This run uses the IHP SG13G2 PDK with a modified .lib file. The gates' delay, capacitance and power values were changed, so the results differ from those of the original IHP SG13G2. The other PDK files (.lef, .gds, wire RC) are unchanged.

File: src/rtl/frame_stream_tx.sv
// Raster-stream transmitter: walks frame positions, reads active pixels from a synchronous
// frame buffer and emits vsync/hsync/de/data with the read data aligned to de.
//
// state    | meaning
// ST_IDLE  | waiting for i_start; issues position (0,0) on the accepting edge
// ST_RUN   | issuing one raster position per cycle
// ST_DRAIN | last position issued, waiting for it to leave the output stage
module frame_stream_tx #(
    parameter int WIDTH   = 8,
    parameter int H_RES   = 80,
    parameter int V_RES   = 60,
    parameter int H_BLANK = 20,
    parameter int HS_W    = 4,
    parameter int V_PRE   = 2,
    parameter int V_POST  = 2,
    parameter int ADDR_W  = 13
) (
    input  logic              clk,
    input  logic              rst,
    input  logic              i_start,
    input  logic              i_continuous,
    output logic              o_busy,
    output logic              o_done,
    output logic              o_mem_rd,
    output logic [ADDR_W-1:0] o_mem_addr,
    input  logic [WIDTH-1:0]  i_mem_data,
    output logic              o_vsync,
    output logic              o_hsync,
    output logic              o_de,
    output logic [WIDTH-1:0]  o_data
);

    localparam int H_TOT = H_RES + H_BLANK;
    localparam int V_TOT = V_PRE + V_RES + V_POST;
    localparam int H_W   = $clog2(H_TOT);
    localparam int V_W   = $clog2(V_TOT);

    localparam logic [H_W-1:0] H_LAST      = H_W'(H_TOT - 1);
    localparam logic [V_W-1:0] V_LAST      = V_W'(V_TOT - 1);
    localparam logic [31:0]    H_RES_U     = H_RES;
    localparam logic [31:0]    HS_END_U    = H_RES + HS_W;
    localparam logic [31:0]    V_PRE_U     = V_PRE;
    localparam logic [31:0]    V_ACT_END_U = V_PRE + V_RES;

    typedef enum logic [1:0] {
        ST_IDLE  = 2'd0,
        ST_RUN   = 2'd1,
        ST_DRAIN = 2'd2
    } state_t;

    state_t state, state_nxt;

    // h/v always hold the next position to be issued
    logic [H_W-1:0] h, h_nxt, ih;
    logic [V_W-1:0] v, v_nxt, iv;
    logic           issue;
    logic           run_last;

    logic iss_active, iss_vsync, iss_hsync, iss_last, iss_first;

    logic [ADDR_W-1:0] rd_addr;
    logic              vs1, hs1, last1;
    logic              vs2, hs2, de2, last2;

    assign run_last = (h == H_LAST) && (v == V_LAST);

    always_comb begin
        state_nxt = state;
        issue     = 1'b0;
        ih        = h;
        iv        = v;
        case (state)
            ST_IDLE: begin
                if (i_start) begin
                    issue     = 1'b1;
                    ih        = '0;
                    iv        = '0;
                    state_nxt = ST_RUN;
                end
            end
            ST_RUN: begin
                issue = 1'b1;
                if (run_last && !i_continuous) begin
                    state_nxt = ST_DRAIN;
                end
            end
            ST_DRAIN: begin
                if (o_done) begin
                    state_nxt = ST_IDLE;
                end
            end
            default: state_nxt = ST_IDLE;
        endcase
    end

    always_comb begin
        h_nxt = h;
        v_nxt = v;
        if (issue) begin
            if (ih == H_LAST) begin
                h_nxt = '0;
                v_nxt = (iv == V_LAST) ? '0 : iv + V_W'(1);
            end else begin
                h_nxt = ih + H_W'(1);
            end
        end
    end

    assign iss_active = (32'(iv) >= V_PRE_U) && (32'(iv) < V_ACT_END_U) && (32'(ih) < H_RES_U);
    assign iss_vsync  = 32'(iv) < V_PRE_U;
    assign iss_hsync  = (32'(ih) >= H_RES_U) && (32'(ih) < HS_END_U);
    assign iss_last   = (ih == H_LAST) && (iv == V_LAST);
    assign iss_first  = (ih == '0) && (iv == '0);

    always_ff @(posedge clk or posedge rst) begin
        if (rst) begin
            state <= ST_IDLE;
            h     <= '0;
            v     <= '0;
        end else begin
            state <= state_nxt;
            h     <= h_nxt;
            v     <= v_nxt;
        end
    end

    // Read slot; the address counter restarts at every frame's (0,0), which is never active
    always_ff @(posedge clk or posedge rst) begin
        if (rst) begin
            rd_addr    <= '0;
            o_mem_rd   <= 1'b0;
            o_mem_addr <= '0;
            vs1        <= 1'b0;
            hs1        <= 1'b0;
            last1      <= 1'b0;
        end else begin
            o_mem_rd <= issue && iss_active;
            vs1      <= issue && iss_vsync;
            hs1      <= issue && iss_hsync;
            last1    <= issue && iss_last;
            if (issue && iss_first) begin
                rd_addr <= '0;
            end
            if (issue && iss_active) begin
                o_mem_addr <= rd_addr;
                rd_addr    <= rd_addr + ADDR_W'(1);
            end
        end
    end

    // Stage 2 lines up with the cycle the frame buffer presents i_mem_data
    always_ff @(posedge clk or posedge rst) begin
        if (rst) begin
            vs2   <= 1'b0;
            hs2   <= 1'b0;
            de2   <= 1'b0;
            last2 <= 1'b0;
        end else begin
            vs2   <= vs1;
            hs2   <= hs1;
            de2   <= o_mem_rd;
            last2 <= last1;
        end
    end

    always_ff @(posedge clk or posedge rst) begin
        if (rst) begin
            o_vsync <= 1'b0;
            o_hsync <= 1'b0;
            o_de    <= 1'b0;
            o_data  <= '0;
            o_done  <= 1'b0;
        end else begin
            o_vsync <= vs2;
            o_hsync <= hs2;
            o_de    <= de2;
            o_data  <= de2 ? i_mem_data : '0;
            o_done  <= last2;
        end
    end

    assign o_busy = (state != ST_IDLE);

endmodule

File: config.mk
export PLATFORM = ihp-sg13g2
export DESIGN_NAME = frame_stream_tx
export DESIGN_NICKNAME = d
export VERILOG_FILES = /design/src/rtl/frame_stream_tx.sv
export SDC_FILE = /design/constraint.sdc
export NUM_CORES = 1
export LEC_CHECK = 0
export BUFFER_PORTS_ARGS = -buffer_cell sg13g2_buf_2
export CORE_MARGIN = 18
export CORE_UTILIZATION = 50
export CTS_CLUSTER_SIZE = 8
export DETAILED_ROUTE_END_ITERATION = 16
export GPL_TIMING_DRIVEN = 0
export LIB_FILES = /design/modified/sg13g2_stdcell_typ_1p20V_25C.lib
export PLACE_DENSITY = 0.87
export SLEW_MARGIN = 25
export SYNTH_ARGS = -nofsm -noshare
export SYNTH_HDL_FRONTEND = slang
export SYNTH_SLANG_ARGS = --single-unit
export TNS_END_PERCENT = 100
File: constraint.sdc
create_clock -name clk -period 1.4 [get_ports clk]
set_input_delay 0.21 -clock clk [delete_from_list [all_inputs] [get_ports clk]]
set_output_delay 0.21 -clock clk [all_outputs]
set_load 0.01 [all_outputs]
File: ihp-sg13g2_excerpts/config.mk
# Excerpt of ihp-sg13g2/config.mk
# The design's config.mk overrides what is set with ?=.
export DONT_USE_CELLS += \
sg13g2_lgcp_1 \
sg13g2_sighold \
sg13g2_slgcp_1 \
sg13g2_dfrbp_2
export IO_PLACER_V ?= Metal2
export IO_PLACER_H ?= Metal3
export CORE_MARGIN ?= 17.5
export PLACE_DENSITY ?= 0.65
export MIN_ROUTING_LAYER    ?= Metal2
export MAX_ROUTING_LAYER    ?= Metal5
File: ihp-sg13g2_excerpts/tech.lef
# Excerpt of ihp-sg13g2/lef/sg13g2_tech.lef
LAYER Metal2
  TYPE ROUTING ;
  DIRECTION VERTICAL ;
  PITCH 0.48 ;
  WIDTH 0.20 ;
END Metal2
LAYER Metal3
  TYPE ROUTING ;
  DIRECTION HORIZONTAL ;
  PITCH 0.42 ;
  WIDTH 0.20 ;
END Metal3
LAYER Metal4
  TYPE ROUTING ;
  DIRECTION VERTICAL ;
  PITCH 0.48 ;
  WIDTH 0.20 ;
END Metal4
LAYER Metal5
  TYPE ROUTING ;
  DIRECTION HORIZONTAL ;
  PITCH 0.42 ;
  WIDTH 0.20 ;
END Metal5
# Excerpt of ihp-sg13g2/lef/sg13g2_stdcell.lef
SITE CoreSite
  CLASS CORE ;
  SIZE 0.48 BY 3.78 ;
END CoreSite
File: ihp-sg13g2_excerpts/setRC.tcl
# Excerpt of ihp-sg13g2/setRC.tcl
# Resistance in kohm and capacitance in pF, per um of wire. Final timing uses extracted values instead.
set_layer_rc -layer Metal2 -resistance 2.53519E-03 -capacitance 1.69121E-04
set_layer_rc -layer Metal3 -resistance 1.54329E-03 -capacitance 1.82832E-04
set_layer_rc -layer Metal4 -resistance 6.31424E-04 -capacitance 1.66454E-04
set_layer_rc -layer Metal5 -resistance 6.84051E-04 -capacitance 8.57431E-05
set_wire_rc -signal -resistance 2.07259E-03 -capacitance 1.73072E-04
set_wire_rc -clock -resistance 2.48603E-03 -capacitance 1.44812E-04
File: ihp-sg13g2_excerpts/modified/cells.lib
/* Modified .lib (not the original IHP SG13G2 values) */
/* Excerpt of the modified library that the flow read. Cells: for some kinds of gate, the type with
   the most total area after synthesis of the first run. It also covers part of the worst setup path
   after layout of the first run. Some of that path's arcs have their delay table, with only the
   index points near the path's slews and loads. Where several tables fit an arc's edges, the
   slowest sets its delay; tables that set no delay on this path are left out. Further tables are
   examples, with their first few index points only. Everything else is left out. */
/* /design/modified/sg13g2_stdcell_typ_1p20V_25C.lib (modified) */
library (sg13g2_stdcell_typ_1p20V_25C) {
  delay_model : table_lookup;
  capacitive_load_unit (1,pf);
  leakage_power_unit : "1pW";
  time_unit : "1ns";
  voltage_unit : "1V";
  nom_voltage : 1.2;
  power_lut_template (POWER_7x7ds1) {
    variable_1 : input_transition_time;
    variable_2 : total_output_net_capacitance;
  }
  lu_table_template (TIMING_DELAY_7x7ds1) {
    variable_1 : input_net_transition;
    variable_2 : total_output_net_capacitance;
  }
  power_lut_template (passive_POWER_7x1ds1) {
    variable_1 : input_transition_time;
  }
  cell (sg13g2_a21o_1) {
    area : 12.7008;
    cell_leakage_power : 199.453;
    pin (X) {
      direction : "output";
      function : "((A1*A2)+B1)";
      timing () {
        related_pin : "A2";
        timing_sense : positive_unate;
        timing_type : combinational;
        when : "!B1";
        cell_fall (TIMING_DELAY_7x7ds1) {
          index_1 ("0.0186, 0.0966");
          index_2 ("0.001, 0.0234");
          values ( \
            "0.110608, 0.181536", \
            "0.144984, 0.216636" \
          );
        }
      }
    }
    pin (A1) {
      direction : "input";
      capacitance : 0.00263605;
    }
    pin (A2) {
      direction : "input";
      capacitance : 0.00272312;
    }
    pin (B1) {
      direction : "input";
      capacitance : 0.00255268;
    }
  }
  cell (sg13g2_a221oi_1) {
    area : 14.5152;
    pin (Y) {
      direction : "output";
      function : "!((A1*A2)+(B1*B2)+C1)";
      timing () {
        related_pin : "B2";
        timing_sense : negative_unate;
        timing_type : combinational;
        when : "(A1 * !A2 * B1 * !C1)";
        cell_rise (TIMING_DELAY_7x7ds1) {
          index_1 ("0.0966, 0.174, 0.3294");
          index_2 ("0.001, 0.0234");
          values ( \
            "0.149894, 0.371349", \
            "0.173238, 0.400775", \
            "0.209065, 0.457588" \
          );
        }
      }
    }
    pin (A1) {
      direction : "input";
      capacitance : 0.00287755;
    }
    pin (A2) {
      direction : "input";
      capacitance : 0.0029124;
    }
    pin (B1) {
      direction : "input";
      capacitance : 0.00283679;
    }
    pin (B2) {
      direction : "input";
      capacitance : 0.00292997;
    }
    pin (C1) {
      direction : "input";
      capacitance : 0.00277022;
    }
  }
  cell (sg13g2_and2_1) {
    area : 9.072;
    cell_leakage_power : 151.371;
    pin (X) {
      direction : "output";
      function : "(A*B)";
      timing () {
        related_pin : "A";
        timing_sense : positive_unate;
        timing_type : combinational;
        cell_rise (TIMING_DELAY_7x7ds1) {
          index_1 ("0.0186, 0.0966, 0.174");
          index_2 ("0.001, 0.0234, 0.039");
          values ( \
            "0.0709383, 0.144538, 0.1913", \
            "0.105381, 0.180022, 0.226703", \
            "0.127984, 0.203509, 0.250431" \
          );
        }
      }
    }
    pin (A) {
      direction : "input";
      capacitance : 0.00226288;
    }
    pin (B) {
      direction : "input";
      capacitance : 0.00225715;
    }
  }
  cell (sg13g2_buf_2) {
    area : 9.072;
    cell_leakage_power : 183.36;
    pin (X) {
      direction : "output";
      function : "A";
    }
    pin (A) {
      direction : "input";
      capacitance : 0.0024621;
    }
  }
  cell (sg13g2_buf_8) {
    area : 23.5872;
    pin (X) {
      direction : "output";
      function : "A";
      timing () {
        related_pin : "A";
        timing_sense : positive_unate;
        timing_type : combinational;
        cell_fall (TIMING_DELAY_7x7ds1) {
          index_1 ("0.0966, 0.174");
          index_2 ("0.001, 0.1872");
          values ( \
            "0.128253, 0.213697", \
            "0.159919, 0.248133" \
          );
        }
      }
    }
    pin (A) {
      direction : "input";
      capacitance : 0.00805183;
    }
  }
  cell (sg13g2_dfrbpq_1) {
    area : 48.9888;
    cell_leakage_power : 975.086;
    pin (Q) {
      direction : "output";
      function : "IQ";
    }
    pin (CLK) {
      direction : "input";
      capacitance : 0.00204956;
      internal_power () {
        rise_power (passive_POWER_7x1ds1) {
          index_1 ("0.0186, 0.0966, 0.174");
          values ( \
            "0.015576, 0.0150313, 0.0150685" \
          );
        }
      }
    }
    pin (D) {
      direction : "input";
      capacitance : 0.00105052;
    }
    pin (RESET_B) {
      direction : "input";
      capacitance : 0.00376413;
    }
    ff (IQ,IQN) {
      clear : "RESET_B'";
      clocked_on : "CLK";
      next_state : "D";
    }
  }
  cell (sg13g2_dfrbpq_2) {
    area : 50.8032;
    pin (Q) {
      direction : "output";
      function : "IQ";
      timing () {
        related_pin : "CLK";
        timing_sense : non_unate;
        timing_type : rising_edge;
        cell_fall (TIMING_DELAY_7x7ds1) {
          index_1 ("0.0186, 0.0966, 0.174");
          index_2 ("0.001, 0.0468");
          values ( \
            "0.178472, 0.245211", \
            "0.218679, 0.285341", \
            "0.245766, 0.312423" \
          );
        }
      }
    }
    pin (CLK) {
      direction : "input";
      capacitance : 0.0020565;
    }
    pin (D) {
      direction : "input";
      capacitance : 0.00105323;
    }
    pin (RESET_B) {
      direction : "input";
      capacitance : 0.00379673;
    }
    ff (IQ,IQN) {
      clear : "RESET_B'";
      clocked_on : "CLK";
      next_state : "D";
    }
  }
  cell (sg13g2_inv_1) {
    area : 5.4432;
    cell_leakage_power : 118.446;
    pin (Y) {
      direction : "output";
      function : "!(A)";
      timing () {
        related_pin : "A";
        timing_sense : negative_unate;
        timing_type : combinational;
        cell_rise (TIMING_DELAY_7x7ds1) {
          index_1 ("0.0186, 0.0966, 0.174");
          index_2 ("0.001, 0.0234, 0.039");
          values ( \
            "0.0172743, 0.0713134, 0.107635", \
            "0.0334601, 0.106998, 0.144767", \
            "0.0415458, 0.135265, 0.177439" \
          );
        }
      }
    }
    pin (A) {
      direction : "input";
      capacitance : 0.00215059;
    }
  }
  cell (sg13g2_mux2_1) {
    area : 18.144;
    cell_leakage_power : 440.947;
    pin (X) {
      direction : "output";
      function : "(!S*A0)+(S*A1)";
      timing () {
        related_pin : "A0";
        timing_sense : positive_unate;
        timing_type : combinational;
        cell_rise (TIMING_DELAY_7x7ds1) {
          index_1 ("0.0186, 0.0966");
          index_2 ("0.001, 0.0234, 0.039");
          values ( \
            "0.0606548, 0.114873, 0.148953", \
            "0.08792, 0.142394, 0.176548" \
          );
        }
      }
      internal_power () {
        related_pin : "S";
        rise_power (POWER_7x7ds1) {
          index_1 ("0.0186, 0.0966, 0.174");
          index_2 ("0.001, 0.0234");
          values ( \
            "0.00980291, 0.010214", \
            "0.00970426, 0.0100945", \
            "0.00967057, 0.00998431" \
          );
        }
      }
    }
    pin (A0) {
      direction : "input";
      capacitance : 0.00261372;
    }
    pin (A1) {
      direction : "input";
      capacitance : 0.00271153;
    }
    pin (S) {
      direction : "input";
      capacitance : 0.00474729;
    }
  }
  cell (sg13g2_nand2_1) {
    area : 7.2576;
    cell_leakage_power : 110.494;
    pin (Y) {
      direction : "output";
      function : "!(A*B)";
    }
    pin (A) {
      direction : "input";
      capacitance : 0.00210673;
    }
    pin (B) {
      direction : "input";
      capacitance : 0.00217403;
    }
  }
  cell (sg13g2_nand4_1) {
    area : 10.8864;
    pin (Y) {
      direction : "output";
      function : "!(A*B*C*D)";
      timing () {
        related_pin : "C";
        timing_sense : negative_unate;
        timing_type : combinational;
        cell_fall (TIMING_DELAY_7x7ds1) {
          index_1 ("0.174, 0.3294, 0.6408");
          index_2 ("0.001, 0.0234");
          values ( \
            "0.112942, 0.288116", \
            "0.137298, 0.331192", \
            "0.170056, 0.404625" \
          );
        }
      }
    }
    pin (A) {
      direction : "input";
      capacitance : 0.00209585;
    }
    pin (B) {
      direction : "input";
      capacitance : 0.00219755;
    }
    pin (C) {
      direction : "input";
      capacitance : 0.00221122;
    }
    pin (D) {
      direction : "input";
      capacitance : 0.00218952;
    }
  }
  cell (sg13g2_nor2_1) {
    area : 7.2576;
    cell_leakage_power : 136.824;
    pin (Y) {
      direction : "output";
      function : "!(A+B)";
    }
    pin (A) {
      direction : "input";
      capacitance : 0.00301027;
    }
    pin (B) {
      direction : "input";
      capacitance : 0.00288987;
    }
  }
  cell (sg13g2_nor2_2) {
    area : 10.8864;
    pin (Y) {
      direction : "output";
      function : "!(A+B)";
      timing () {
        related_pin : "A";
        timing_sense : negative_unate;
        timing_type : combinational;
        cell_fall (TIMING_DELAY_7x7ds1) {
          index_1 ("0.0966, 0.174, 0.3294, 0.6408");
          index_2 ("0.001, 0.0234");
          values ( \
            "0.067957, 0.127833", \
            "0.0876936, 0.166505", \
            "0.114181, 0.223148", \
            "0.149788, 0.303729" \
          );
        }
      }
    }
    pin (A) {
      direction : "input";
      capacitance : 0.00574529;
    }
    pin (B) {
      direction : "input";
      capacitance : 0.00554828;
    }
  }
  cell (sg13g2_nor4_2) {
    area : 21.7728;
    pin (Y) {
      direction : "output";
      function : "!(A+B+C+D)";
      timing () {
        related_pin : "A";
        timing_sense : negative_unate;
        timing_type : combinational;
        cell_rise (TIMING_DELAY_7x7ds1) {
          index_1 ("0.0186, 0.0966");
          index_2 ("0.001, 0.0468");
          values ( \
            "0.154574, 0.536698", \
            "0.189957, 0.572847" \
          );
        }
      }
    }
    pin (A) {
      direction : "input";
      capacitance : 0.00570129;
    }
    pin (B) {
      direction : "input";
      capacitance : 0.00565999;
    }
    pin (C) {
      direction : "input";
      capacitance : 0.00561534;
    }
    pin (D) {
      direction : "input";
      capacitance : 0.00547863;
    }
  }
  cell (sg13g2_o21ai_1) {
    area : 9.072;
    cell_leakage_power : 176.03;
    pin (Y) {
      direction : "output";
      function : "!((A1+A2)*B1)";
      timing () {
        related_pin : "A1";
        timing_sense : negative_unate;
        timing_type : combinational;
        cell_rise (TIMING_DELAY_7x7ds1) {
          index_1 ("0.0186, 0.0966");
          index_2 ("0.001, 0.0234, 0.039");
          values ( \
            "0.082215, 0.275061, 0.40711", \
            "0.117278, 0.314919, 0.447317" \
          );
        }
      }
      internal_power () {
        related_pin : "B1";
        rise_power (POWER_7x7ds1) {
          index_1 ("0.0186, 0.0966, 0.174");
          index_2 ("0.001, 0.0234");
          values ( \
            "0.00186423, 0.00242956", \
            "0.00169541, 0.00216974", \
            "0.00185863, 0.00201051" \
          );
        }
      }
    }
    pin (A1) {
      direction : "input";
      capacitance : 0.00306811;
    }
    pin (A2) {
      direction : "input";
      capacitance : 0.00303995;
    }
    pin (B1) {
      direction : "input";
      capacitance : 0.00292076;
    }
  }
  cell (sg13g2_or3_1) {
    area : 12.7008;
    cell_leakage_power : 147.527;
    pin (X) {
      direction : "output";
      function : "(A+B+C)";
      timing () {
        related_pin : "A";
        timing_sense : positive_unate;
        timing_type : combinational;
        cell_rise (TIMING_DELAY_7x7ds1) {
          index_1 ("0.0186, 0.0966");
          index_2 ("0.001, 0.0234");
          values ( \
            "0.0535818, 0.109724", \
            "0.0875169, 0.143986" \
          );
        }
      }
    }
    pin (A) {
      direction : "input";
      capacitance : 0.00210133;
    }
    pin (B) {
      direction : "input";
      capacitance : 0.00204738;
    }
    pin (C) {
      direction : "input";
      capacitance : 0.00194649;
    }
  }
  cell (sg13g2_xnor2_1) {
    area : 14.5152;
    cell_leakage_power : 276.569;
    pin (Y) {
      direction : "output";
      function : "!(A^B)";
      timing () {
        related_pin : "A";
        timing_sense : non_unate;
        timing_type : combinational;
        cell_rise (TIMING_DELAY_7x7ds1) {
          index_1 ("0.0186, 0.0966");
          index_2 ("0.001, 0.0234, 0.039");
          values ( \
            "0.0533082, 0.182687, 0.27082", \
            "0.080299, 0.214211, 0.302701" \
          );
        }
      }
    }
    pin (A) {
      direction : "input";
      capacitance : 0.00500339;
    }
    pin (B) {
      direction : "input";
      capacitance : 0.0045286;
    }
  }
}
Results with the modified .lib:
* Use of the excerpt's cells after synthesis of the first run
** Instances and area
- dfrbpq_1 :: number 61, area of all instances 2988.3 sq um
- mux2_1 :: number 12, area of all instances 217.7 sq um
- o21ai_1 :: number 15, area of all instances 136.1 sq um
- nand2_1 :: number 17, area of all instances 123.4 sq um
- a21o_1 :: number 9, area of all instances 114.3 sq um
- and2_1 :: number 12, area of all instances 108.9 sq um
- xnor2_1 :: number 7, area of all instances 101.6 sq um
- inv_1 :: number 17, area of all instances 92.5 sq um
- nand4_1 :: number 8, area of all instances 87.1 sq um
- nor2_1 :: number 10, area of all instances 72.6 sq um
- buf_2 :: number 6, area of all instances 54.4 sq um
- or3_1 :: number 2, area of all instances 25.4 sq um
- nor4_2 :: number 1, area of all instances 21.8 sq um
- a221oi_1 :: number 1, area of all instances 14.5 sq um
- nor2_2 :: number 1, area of all instances 10.9 sq um
- types not in the excerpt (17) :: number 56, area of all instances 582.1 sq um
- total :: number 235, area of all instances 4751.6 sq um

* Worst setup path after layout of the first run, arc by arc
With extracted wires. A load is pins plus wire; the timer also models wire resistance, so a delay can differ from the table's value at that load.
** Launch
- Path type :: reg2reg
- Launch clock arrival :: 0.4183 ns
** Arcs
- dfrbpq_2 :: pins CLK -> Q, edge in and out rise -> fall, wire delay to the input 0.0000 ns, input transition 0.0387 ns, fanout 3, load capacitance 0.0181 pF, arc delay 0.2136 ns, arrival at the output 0.6320 ns
- nor4_2 :: pins A -> Y, edge in and out fall -> rise, wire delay to the input 0.0003 ns, input transition 0.0434 ns, fanout 3, load capacitance 0.0195 pF, arc delay 0.3205 ns, arrival at the output 0.9527 ns
- nand4_1 :: pins C -> Y, edge in and out rise -> fall, wire delay to the input 0.0002 ns, input transition 0.3033 ns, fanout 1, load capacitance 0.0057 pF, arc delay 0.1732 ns, arrival at the output 1.1261 ns
- a221oi_1 :: pins B2 -> Y, edge in and out fall -> rise, wire delay to the input 0.0001 ns, input transition 0.1117 ns, fanout 2, load capacitance 0.0160 pF, arc delay 0.3035 ns, arrival at the output 1.4296 ns
- nor2_2 :: pins A -> Y, edge in and out rise -> fall, wire delay to the input 0.0002 ns, input transition 0.2846 ns, fanout 2, load capacitance 0.0176 pF, arc delay 0.1807 ns, arrival at the output 1.6105 ns
- buf_8 :: pins A -> X, edge in and out fall -> fall, wire delay to the input 0.0002 ns, input transition 0.1225 ns, fanout 3, load capacitance 0.0222 pF, arc delay 0.1486 ns, arrival at the output 1.7592 ns
- a21o_1 :: pins A2 -> X, edge in and out fall -> fall, wire delay to the input 0.0006 ns, input transition 0.0350 ns, fanout 1, load capacitance 0.0066 pF, arc delay 0.1356 ns, arrival at the output 1.8955 ns
** At the end point
- Arrival time :: 1.8956 ns
- Required time :: 1.6962 ns
- Slack :: -0.1993 ns

Results with the modified .lib:
==> results of run 1 <==
[state kept, by name (all words and copies together) (netlist names)]
signal and count:
o_mem_addr 13, hs2 1, o_vsync 1, hs1 1, last1 1, de2 1
h 7, v 6, o_de 1, rd_addr 13, o_mem_rd 1, o_done 1
vs2 1, o_data 8, last2 1, state 2, vs1 1, o_hsync 1
[critical path, cell delays in order, from the launching register on]
cell and delay [ns]:
dfrbpq_2 0.21, nor4_2 0.32, nand4_1 0.17, a221oi_1 0.30
nor2_2 0.18, buf_8 0.15, a21o_1 0.14
[area by class of cell]
| cell class | count | area, um^2 |
|---|---|---|
| Clock buffer | 17 | 392 |
| Fill cell | 364 | 2890 |
| Inverter | 17 | 96.2 |
| Buffer | 6 | 83.5 |
| Clock inverter | 3 | 16.3 |
| Sequential cell | 61 | 3000 |
| Timing Repair Buffer | 101 | 1030 |
| Multi-Input combinational cell | 150 | 1650 |
[cell usage in the layout (no fill, tap or decap), drive strengths merged]
| master | count |
|---|---|
| nand3 | 9 |
| nand3b | 2 |
| or4 | 1 |
| nor4 | 3 |
| nor3 | 8 |
| nand2 | 17 |
| o21ai | 15 |
| mux2 | 13 |
| nand4 | 8 |
| and2 | 12 |
| buf | 115 |
| xnor2 | 7 |
| inv | 20 |
| a21oi | 9 |
| a221oi | 1 |
| nor2b | 1 |
| and4 | 3 |
| dlygate4sd3 | 9 |
| nand2b | 7 |
| or3 | 2 |
| xor2 | 1 |
| a21o | 9 |
| and3 | 1 |
| nor2 | 11 |
| a22oi | 8 |
| or2 | 2 |
| dfrbpq | 61 |
[routing by layer]
metal   track usage  vias to the layer above  share of wire
Metal5            0                        -         0.0011
Metal4       0.0141                        4          0.088
Metal3        0.106                      156           0.38
Metal2        0.203                     1119           0.53
Metal1            -                     1117              -
[power by group through the flow]
stage,Clock [mW],Sequential [mW],Combinational [mW]
detailed placement,0,3.81,0.425
finish,1.52,3.79,0.579
CTS,1.52,3.78,0.493
floorplan,0,3.78,0.309
global route,1.62,3.80,0.617
global placement,0,3.80,0.376
[timing repair]
| item | in CTS | in global routing |
|---|---|---|
| setup buffers | 20 | 20 |
| pin swaps | 9 | 12 |
| hold buffers | 9 | 0 |
| resized for setup | 29 | 18 |
| endpoints found under the hold margin | 9 | 0 |
| endpoints found under the setup margin | 28 | 36 |
[cell usage after synthesis, types with 2 or more instances]
| master | n | share of area |
|---|---|---|
| nand3b_1 | 2 | 0.0053 |
| mux2_1 | 12 | 0.046 |
| nand2_1 | 17 | 0.026 |
| nor3_1 | 7 | 0.013 |
| a22oi_1 | 8 | 0.018 |
| or2_1 | 2 | 0.0038 |
| or3_1 | 2 | 0.0053 |
| dfrbpq_1 | 61 | 0.63 |
| nand3_1 | 9 | 0.017 |
| nand4_1 | 8 | 0.018 |
| buf_2 | 6 | 0.011 |
| o21ai_1 | 15 | 0.029 |
| and2_1 | 12 | 0.023 |
| nor4_1 | 2 | 0.0046 |
| nand2b_1 | 7 | 0.013 |
| a21oi_1 | 9 | 0.017 |
| and4_1 | 2 | 0.0061 |
| xnor2_1 | 7 | 0.021 |
| nor2_1 | 10 | 0.015 |
| inv_1 | 17 | 0.019 |
| a21o_1 | 9 | 0.024 |
[metrics by stage]
stage | cells | setup TNS, ns
after floorplan | 235 | 0
after global placement | 273 | -6.10
after detailed placement | 291 | -11.67
after CTS | 339 | 0
after global routing | 355 | -4.47
final | 355 | -2.25
[final timing paths]
check / endpoint / cells past startpoint / slack, ns / from
max in group asynchronous: rd_addr[5] / 5 / 0.48 / rst
max reg2reg: rd_addr[9] / 6 / -0.20 / v[4]
max: rd_addr[9] / 6 / -0.20 / v[4]
min in group asynchronous: rd_addr[12] / 3 / 0.27 / rst
min: state[1] / 4 / 0.18 / i_continuous
min reg2reg: last2 / 0 / 0.21 / last1
[cell families after synthesis]
logic type,Yosys count
AOI/OAI and AO/OA,42
xor gates and xnor gates,8
buffers and inverters,24
DFF,61
muxes,13
and+or+nand+nor,87
==> run metrics, run 1 <==
Die H=133 um; pwr dens=939 nW/um^2; largest family of logic cells by synthesized area=simple AND/OR/NAND/NOR gates; final setup violating endpoints=21; Worst VDD drop=11,400 uV; Wirelength per Cell=30.4 um; CP Capture Type=flip-flop; Least-Margin Pin Slew=0.303 ns; largest net degree at the start of global routing=17; fraction of the mapped netlist area in simple logic gates=0.173; first-pass iteration count of the detailed router=4; Net Sw Frac=0.135; Port Buf Inserts=38; final hold violations=0; vias per cell=6.75; synth unique cells=32; vias in the first global route=2,203; Core ar.=9160 um^2; skew final=0.00599 ns; top-level port count=39; minimum clock period=1.60 ns; cts bufs inserted=17; Metal4 wire len=949 um; number of remaining DRC errors=0; WP data arrival=1.90 ns; Placed Area=5230 um^2; XOR/XNOR share of the synthesized area=0.0244; pins over their fanout limit=1; switching pwr=796 uW; Max Freq=625 MHz; Final Max Slew Viols=0; Leak=297 nW; Ys Warns=1; Routed WL=10.8 mm; initial DRC count=281; status=finished with violations; share of layout cells above drive strength 1=0.273; tap cells=0; Tcrit/Tclk final=1.14; clk slew on worst S/H paths=0.04 ns; Initial Util=0.519; Root Buffer=buf_4; failing checks=fanout limit, setup timing; WL Metal2=5.73 mm; Total Power=5.89 mW; diode count=0; die width=133 um; routability cong.=0.453; total number of vias=2,396; Util after Layout=0.685; GRT Total Usage=0.0772; H-tree levels=4; logic gate share of total power=0.098; final HPWL from detailed placement=5.93 mm; sequential area share after synthesis=0.629; Mapped Avg Cell Area=20.2 um^2; worst-path fanout max=3; min-delay worst type=in2reg; # nets final=366; CP Class=reg2reg; Compound-Gate Fraction of Synth Area=0.0912; pre-CTS setup slack=-0.571 ns; Design Area, Final=6270 um^2; die area=17,800 um^2; clock buffer depth=2; mux cell area share after synthesis=0.0500; Core Rows=25; WP data required=1.70 ns; Final WS setup=-0.199 ns; grt total ovfl=0; Metal3 WL post-DR=4.11 mm; CTS tree=built; RSZ-0062 raised after global routing=true; Syn Std Cell Area=4750 um^2; first-pass GRT wire length=14.9 mm; post-synthesis net count=247; Top FF cell, synth=dfrbpq_1; Power Internal=5.09 mW; Area Overhead vs Synth=32.0%; Clk pwr share=0.259; critical path launch point type=flip-flop; number of antenna-violating nets in the routed design=0; Synth Instances=235; max_slew headroom=0.879; worst skew pair latency=0.42 ns; Max Cap Viol=0; Sink Count=61; Hold Slack=0.180 ns; initial antenna violation count=0; Seq pwr share=0.643; synthesis-stage register bit count=61
No activity file was read; power rests on OpenSTA's default activity.
==> inputs of run 2 (changes only) <==
--- a/config.mk
+++ b/config.mk
@@ -7,12 +7,13 @@
 export LEC_CHECK = 0
 export BUFFER_PORTS_ARGS = -buffer_cell sg13g2_buf_2
 export CORE_MARGIN = 18
-export CORE_UTILIZATION = 50
+export CORE_UTILIZATION = 40
 export CTS_CLUSTER_SIZE = 8
 export DETAILED_ROUTE_END_ITERATION = 16
 export GPL_TIMING_DRIVEN = 0
 export LIB_FILES = /design/modified/sg13g2_stdcell_typ_1p20V_25C.lib
-export PLACE_DENSITY = 0.87
+export PLACE_DENSITY = 0.74
+export RECOVER_POWER = 50
 export SLEW_MARGIN = 25
 export SYNTH_ARGS = -nofsm -noshare
 export SYNTH_HDL_FRONTEND = slang
Results with the modified .lib:
==> run 2 against run 1 <==
  * The flow still finishes with violations (fanout limit, setup timing)
  * Sequential share of layout area barely moved
  * Non-clock buffer count rose by 1
  * Maximum frequency rose by 6.8%
  * Die area rose by 18%
  * First-iteration DRC count fell by 38%
  * Final cell count rose by 0.28%
  * Highest routed layer is now Metal4
  * Design area rose by 0.14%
  * Global-route usage fell by 1.8 points
  * Flip-flop and latch count did not move
  * Critical path depth did not move
==> run metrics, run 2 (synthesis gave the netlist of run 1 again) <==
Wirelength per Cell=25.1 um (-18%); CP Class=reg2reg; minimum clock period=1.50 ns (-0.102 ns); largest net degree at the start of global routing=17 (unchanged); Final Max Slew Viols=0 (unchanged); Total Power=5.85 mW (-0.59%); largest registers=o_mem_addr: 13 flops, rd_addr: 13 flops, o_data: 8 flops; max_slew headroom=0.868 (-0.0111); first-pass GRT wire length=13.9 mm (-6.8%); Max Cap Viol=0 (unchanged); CP Capture Type=flip-flop; min-delay worst type=in2reg; cts bufs inserted=17 (unchanged); Port Buf Inserts=38 (unchanged); initial antenna violation count=0 (unchanged); CTS tree=built; GR Layer Usage Metal2=0.160 (-0.0429); Final WS setup=-0.0975 ns (+0.102 ns); top-level port count=39 (unchanged); skew final=0.00476 ns (-0.00123 ns); Root Buffer=buf_4; Routed WL=8.93 mm (-17%); grt Metal4 use=0 (-0.0141); first-pass iteration count of the detailed router=4 (unchanged); failing checks=fanout limit, setup timing; die width=145 um (+8.6%); Metal3 WL post-DR=3.71 mm (-9.9%); vias per cell=6.13 (-9.1%); post-route insts no fill=356 (+0.28%); final hold violations=0 (unchanged); Tcrit/Tclk final=1.07 (-0.0727); die area=21,000 um^2 (+18%); number of antenna-violating nets in the routed design=0 (unchanged); critical path launch point type=flip-flop; status=finished with violations; grt Metal3 use=0.0852 (-0.0209); number of remaining DRC errors=0 (unchanged); pwr dens=932 nW/um^2 (-0.73%); Max Freq=668 MHz (+6.8%); Core Rows=28 (+12%); Worst VDD drop=15,300 uV (+34%); WL Metal2=4.79 mm (-16%); WP data required=1.70 ns (about the same); total number of vias=2,184 (-8.8%); layer with the highest usage=Metal2; worst skew pair latency=0.42 ns (about the same); WP data arrival=1.80 ns (-0.10 ns); H-tree levels=4 (unchanged); diode count=0 (unchanged); Least-Margin Pin Slew=0.331 ns (+0.0278 ns); # nets final=367 (+0.27%); most common cell after layout, fill and taps aside=dfrbpq_1; final HPWL from detailed placement=5.73 mm (-3.4%); routability cong.=0.520 (+15%); GRT Total Usage=0.0589 (-0.0183); Filler Cells Inserted=598 (+64%); pins over their fanout limit=1 (unchanged); grt total ovfl=0 (unchanged); Core ar.=11,500 um^2 (+25%); Metal4 wire len=429 um (-55%); worst-path fanout max=8 (+5); vias in the first global route=2,126 (-3.5%); final setup violating endpoints=12 (-43%); most frequent cells in the layout=dfrbpq_1 (50), buf_2 (46), buf_1 (43); clk slew on worst S/H paths=0.04 ns (about the same); Hold Crit Depth=3 (-1); Die H=145 um (+8.6%); tap cells=0 (unchanged); Sink Count=61 (unchanged); Leak=450 nW (+52%); R2R cell count=6 (unchanged); dpl cells=291 (unchanged); Area Overhead vs Synth=32.2%; RSZ-0062 raised after global routing=true; clock buffer depth=2 (unchanged); share of layout cells above drive strength 1=0.284 (+0.0105); Initial Util=0.414 (-0.105); initial DRC count=175 (-38%)
[run 2: changes by cell type in the layout (fill, tap and decap cells not counted), sizes merged]
cell	delta
buf	+2
dlygate4sd3	-1
[run 2: area by class of cell]
cell class | count | area [um^2] | share of cell area
Multi-Input combinational cell | 150 | 1660 | 0.264
Timing Repair Buffer | 102 | 1010 | 0.161
Clock buffer | 17 | 392 | 0.0624
Inverter | 17 | 94.3 | 0.0150
Sequential cell | 61 | 3010 | 0.479
Clock inverter | 3 | 16.3 | 0.00260
Buffer | 6 | 98.0 | 0.0156
[run 2: path summary, 6_finish.rpt]
kind / start / end / slack, ns
min reg2reg: last1 / last2 / 0.21
min: i_start / vs1 / 0.04
max: v[1] / rd_addr[6] / -0.1
min in group asynchronous: rst / rd_addr[10] / 0.20
max in group asynchronous: rst / o_data[5] / 0.52
max reg2reg: v[1] / rd_addr[6] / -0.1
[run 2: worst max-delay path, stage by stage (launching register included)]
cell,delay (ns)
dfrbpq_2,0.21
nor4_2,0.26
nand4_1,0.14
a221oi_1,0.33
nor2_2,0.17
buf_8,0.15
a21o_1,0.12
[run 2: repair_timing]
action                     4_1_cts  5_1_grt
setup buffers                   19       20
hold endpoints to repair         8        0
setup endpoints to repair       28       30
hold buffers                     8        0
gates resized for setup         27       22
pin swaps                       16       16
[run 2: power breakdown]
group | switching (mW) | total [mW] | internal, mW
clock | 0.425 | 1.52 | 1.09
sequential | 0.106 | 3.78 | 3.68
combinational | 0.214 | 0.552 | 0.338
[run 2: stage by stage]
stage	util	setup TNS [ns]	setup WS, ns	hold slack [ns]	instance area [um^2]
2_1_floorplan	-	0	0.0257	0.195	4750
3_3_place_gp	0.444	-8.47	-0.285	0.196	5100
3_5_place_dp	0.455	-10.78	-0.536	0.198	5230
4_1_cts	0.528	0	0.00682	0.0347	6070
5_1_grt	0.547	-2.28	-0.180	0.0127	6280
6_report	0.547	-0.959	-0.0975	0.0429	6280
[run 2: layer usage]
layer | up-vias | part of all wire
Metal3 | 80 | 0.42
Metal2 | 988 | 0.54
Metal1 | 1116 | -
Metal4 | 0 | 0.048
Metal5 | - | 0
==> inputs of run 3 (changes only) <==
--- a/config.mk
+++ b/config.mk
@@ -14,6 +14,7 @@
 export LIB_FILES = /design/modified/sg13g2_stdcell_typ_1p20V_25C.lib
 export PLACE_DENSITY = 0.74
 export RECOVER_POWER = 50
+export REMOVE_ABC_BUFFERS = 1
 export SLEW_MARGIN = 25
 export SYNTH_ARGS = -nofsm -noshare
 export SYNTH_HDL_FRONTEND = slang
Results with the modified .lib:
==> run 3 against run 2 <==
  * The run still ends with fanout limit, setup timing unresolved
  * Core utilization down 3.0 points
  * Die area unchanged
  * Design area fell by 5.4%
  * Combinational power shrank 17%
  * Global-route usage shrank 0.19 points
  * Final cell count down 7.3%
  * Critical path depth increased by 1
==> run metrics, run 3 (synthesis gave the netlist of run 1 again) <==
CP Class=reg2reg; Max Freq=659 MHz (-1.3%); Hold Slack=0.135 ns (+0.0920 ns); WHS Endpoint=state[0]; CTS tree=built; skew final=0.00580 ns (+0.00105 ns); Root Buffer=buf_4; most common cell after layout, fill and taps aside=dfrbpq_1; Final Max Slew Viols=0 (unchanged); first-pass GRT wire length=13.3 mm (-4.0%); die width=145 um (unchanged); reg2reg end=rd_addr[9]; Area Overhead vs Synth=25.0%; Design Area, Final=5940 um^2 (-5.4%); minimum clock period=1.52 ns (+0.0203 ns); clk slew on worst S/H paths=0.04 ns (about the same); final HPWL from detailed placement=5.55 mm (-3.2%); final setup violating endpoints=11 (-1); hold_sp=i_continuous; Core ar.=11,500 um^2 (unchanged); RSZ-0062 raised after global routing=true; total number of vias=2,028 (-7.1%); Placed Area=5180 um^2 (-0.90%); Hold Crit Depth=4 (+1); GRT Total Usage=0.0570 (-0.00194); Routed WL=8.13 mm (-8.9%); Worst VDD drop=7430 uV (-52%); Port Buf Inserts=38 (unchanged); Sink Count=61 (unchanged); pins over their fanout limit=1 (unchanged); Die H=145 um (unchanged); Initial Util=0.414 (unchanged); critical path launch point type=flip-flop; Max Cap Viol=0 (unchanged); Core Rows=28 (unchanged); Filler Cells Inserted=609 (+1.8%); most frequent cells in the layout=dfrbpq_1 (56), buf_2 (44), buf_1 (25); initial DRC count=191 (+9.1%); CP Capture Type=flip-flop; R2R Setup Slk=-0.12 ns (-0.02 ns); number of antenna-violating nets in the routed design=0 (unchanged); die area=21,000 um^2 (unchanged); Register Area=3000 um^2 (-0.36%); Leak=469 nW (+4.2%); worst skew pair latency=0.42 ns (about the same); vias in the first global route=2,065 (-2.9%); min-delay worst type=in2reg; pre-CTS setup slack=-0.730 ns (-0.195 ns); routability cong.=0.497 (-4.3%); Final WS setup=-0.118 ns (-0.0203 ns); tap cells=0 (unchanged); vias per cell=6.15 (+0.17%); largest registers=o_mem_addr: 13 flops, rd_addr: 13 flops, o_data: 8 flops; Tcrit/Tclk final=1.08 (+0.0145); first-pass iteration count of the detailed router=4 (unchanged); largest net degree at the start of global routing=17 (unchanged); Util after Layout=0.518 (-0.0296); multi-input logic area=1630 um^2 (-1.7%); WP data arrival=1.82 ns (+0.02 ns); R2R cell count=7 (+1); cts bufs inserted=17 (unchanged); reg2reg start=v[5]; H-tree levels=4 (unchanged); max_slew headroom=0.889 (+0.0213); status=finished with violations; number of remaining DRC errors=0 (unchanged); worst-path fanout max=2 (-6); Least-Margin Pin Slew=0.278 ns (-0.0535 ns); diode count=0 (unchanged); initial antenna violation count=0 (unchanged); top-level port count=39 (unchanged); grt total ovfl=0 (unchanged); # nets final=341 (-7.1%); clock buffer depth=2 (unchanged); Wirelength per Cell=24.6 um (-1.7%); share of layout cells above drive strength 1=0.242 (-0.0413); WP data required=1.70 ns (about the same); pwr dens=967 nW/um^2 (+3.8%); failing checks=fanout limit, setup timing; final hold violations=0 (unchanged)
==> run 3: metrics by stage <==
step | TNS (ns) | power (mW) | cells
finish | -1.05 | 5.75 | 330
global route | -2.03 | 5.92 | 330
CTS | -0.279 | 5.76 | 327
detailed placement | -13.22 | 4.20 | 286
global placement | -17.42 | 4.17 | 266
floorplan | -1.40 | 4.08 | 228
==> run 3: per-layer routing <==
layer / track usage / up-vias / routed length [um]
Metal1: - / 1058 / -
Metal2: 0.153 / 912 / 4340
Metal3: 0.0832 / 58 / 3460
Metal4: 0.000657 / 0 / 335
Metal5: 0 / - / 0
==> run 3: repair_timing <==
action,in CTS,in global routing
hold endpoints to repair,8,1
pin swaps,8,5
endpoints found under the setup margin,28,18
gates resized for setup,19,8
setup buffers,14,2
hold buffers,8,1
cloned,0,0
==> run 3: how the worst max path moves through the flow <==
stage / start / to / slack [ns] / cells past startpoint
2_1_floorplan: state[0] / rd_addr[1] / -0.17 / 6
3_3_place_gp: state[0] / rd_addr[7] / -0.72 / 6
3_5_place_dp: state[0] / rd_addr[6] / -0.73 / 9
4_1_cts: v[5] / rd_addr[1] / -0.04 / 7
5_1_grt: v[3] / rd_addr[9] / -0.20 / 7
6_report: v[5] / rd_addr[9] / -0.12 / 7
==> run 3: critical path, cell delays in order (launching register included) <==
cell and delay (ns):
dfrbpq_2 0.21, nor4_2 0.23, buf_2 0.17, nand4_1 0.09, a221oi_1 0.28, nor2_2 0.15, buf_2 0.15, a21o_1 0.12
==> run 3: report_power, final <==
part	internal, mW	switching (mW)
combinational	0.277	0.183
sequential	3.66	0.108
clock	1.09	0.420
total	5.04	0.710
==> run 3: layout make-up <==
| type | instances | share of cell area |
|---|---|---|
| timing repair buffer | 82 | 0.137 |
| clock buffer | 17 | 0.0660 |
| clock inverter | 3 | 0.00275 |
| inverter | 17 | 0.0156 |
| multi-input combinational | 150 | 0.275 |
| sequential | 61 | 0.504 |
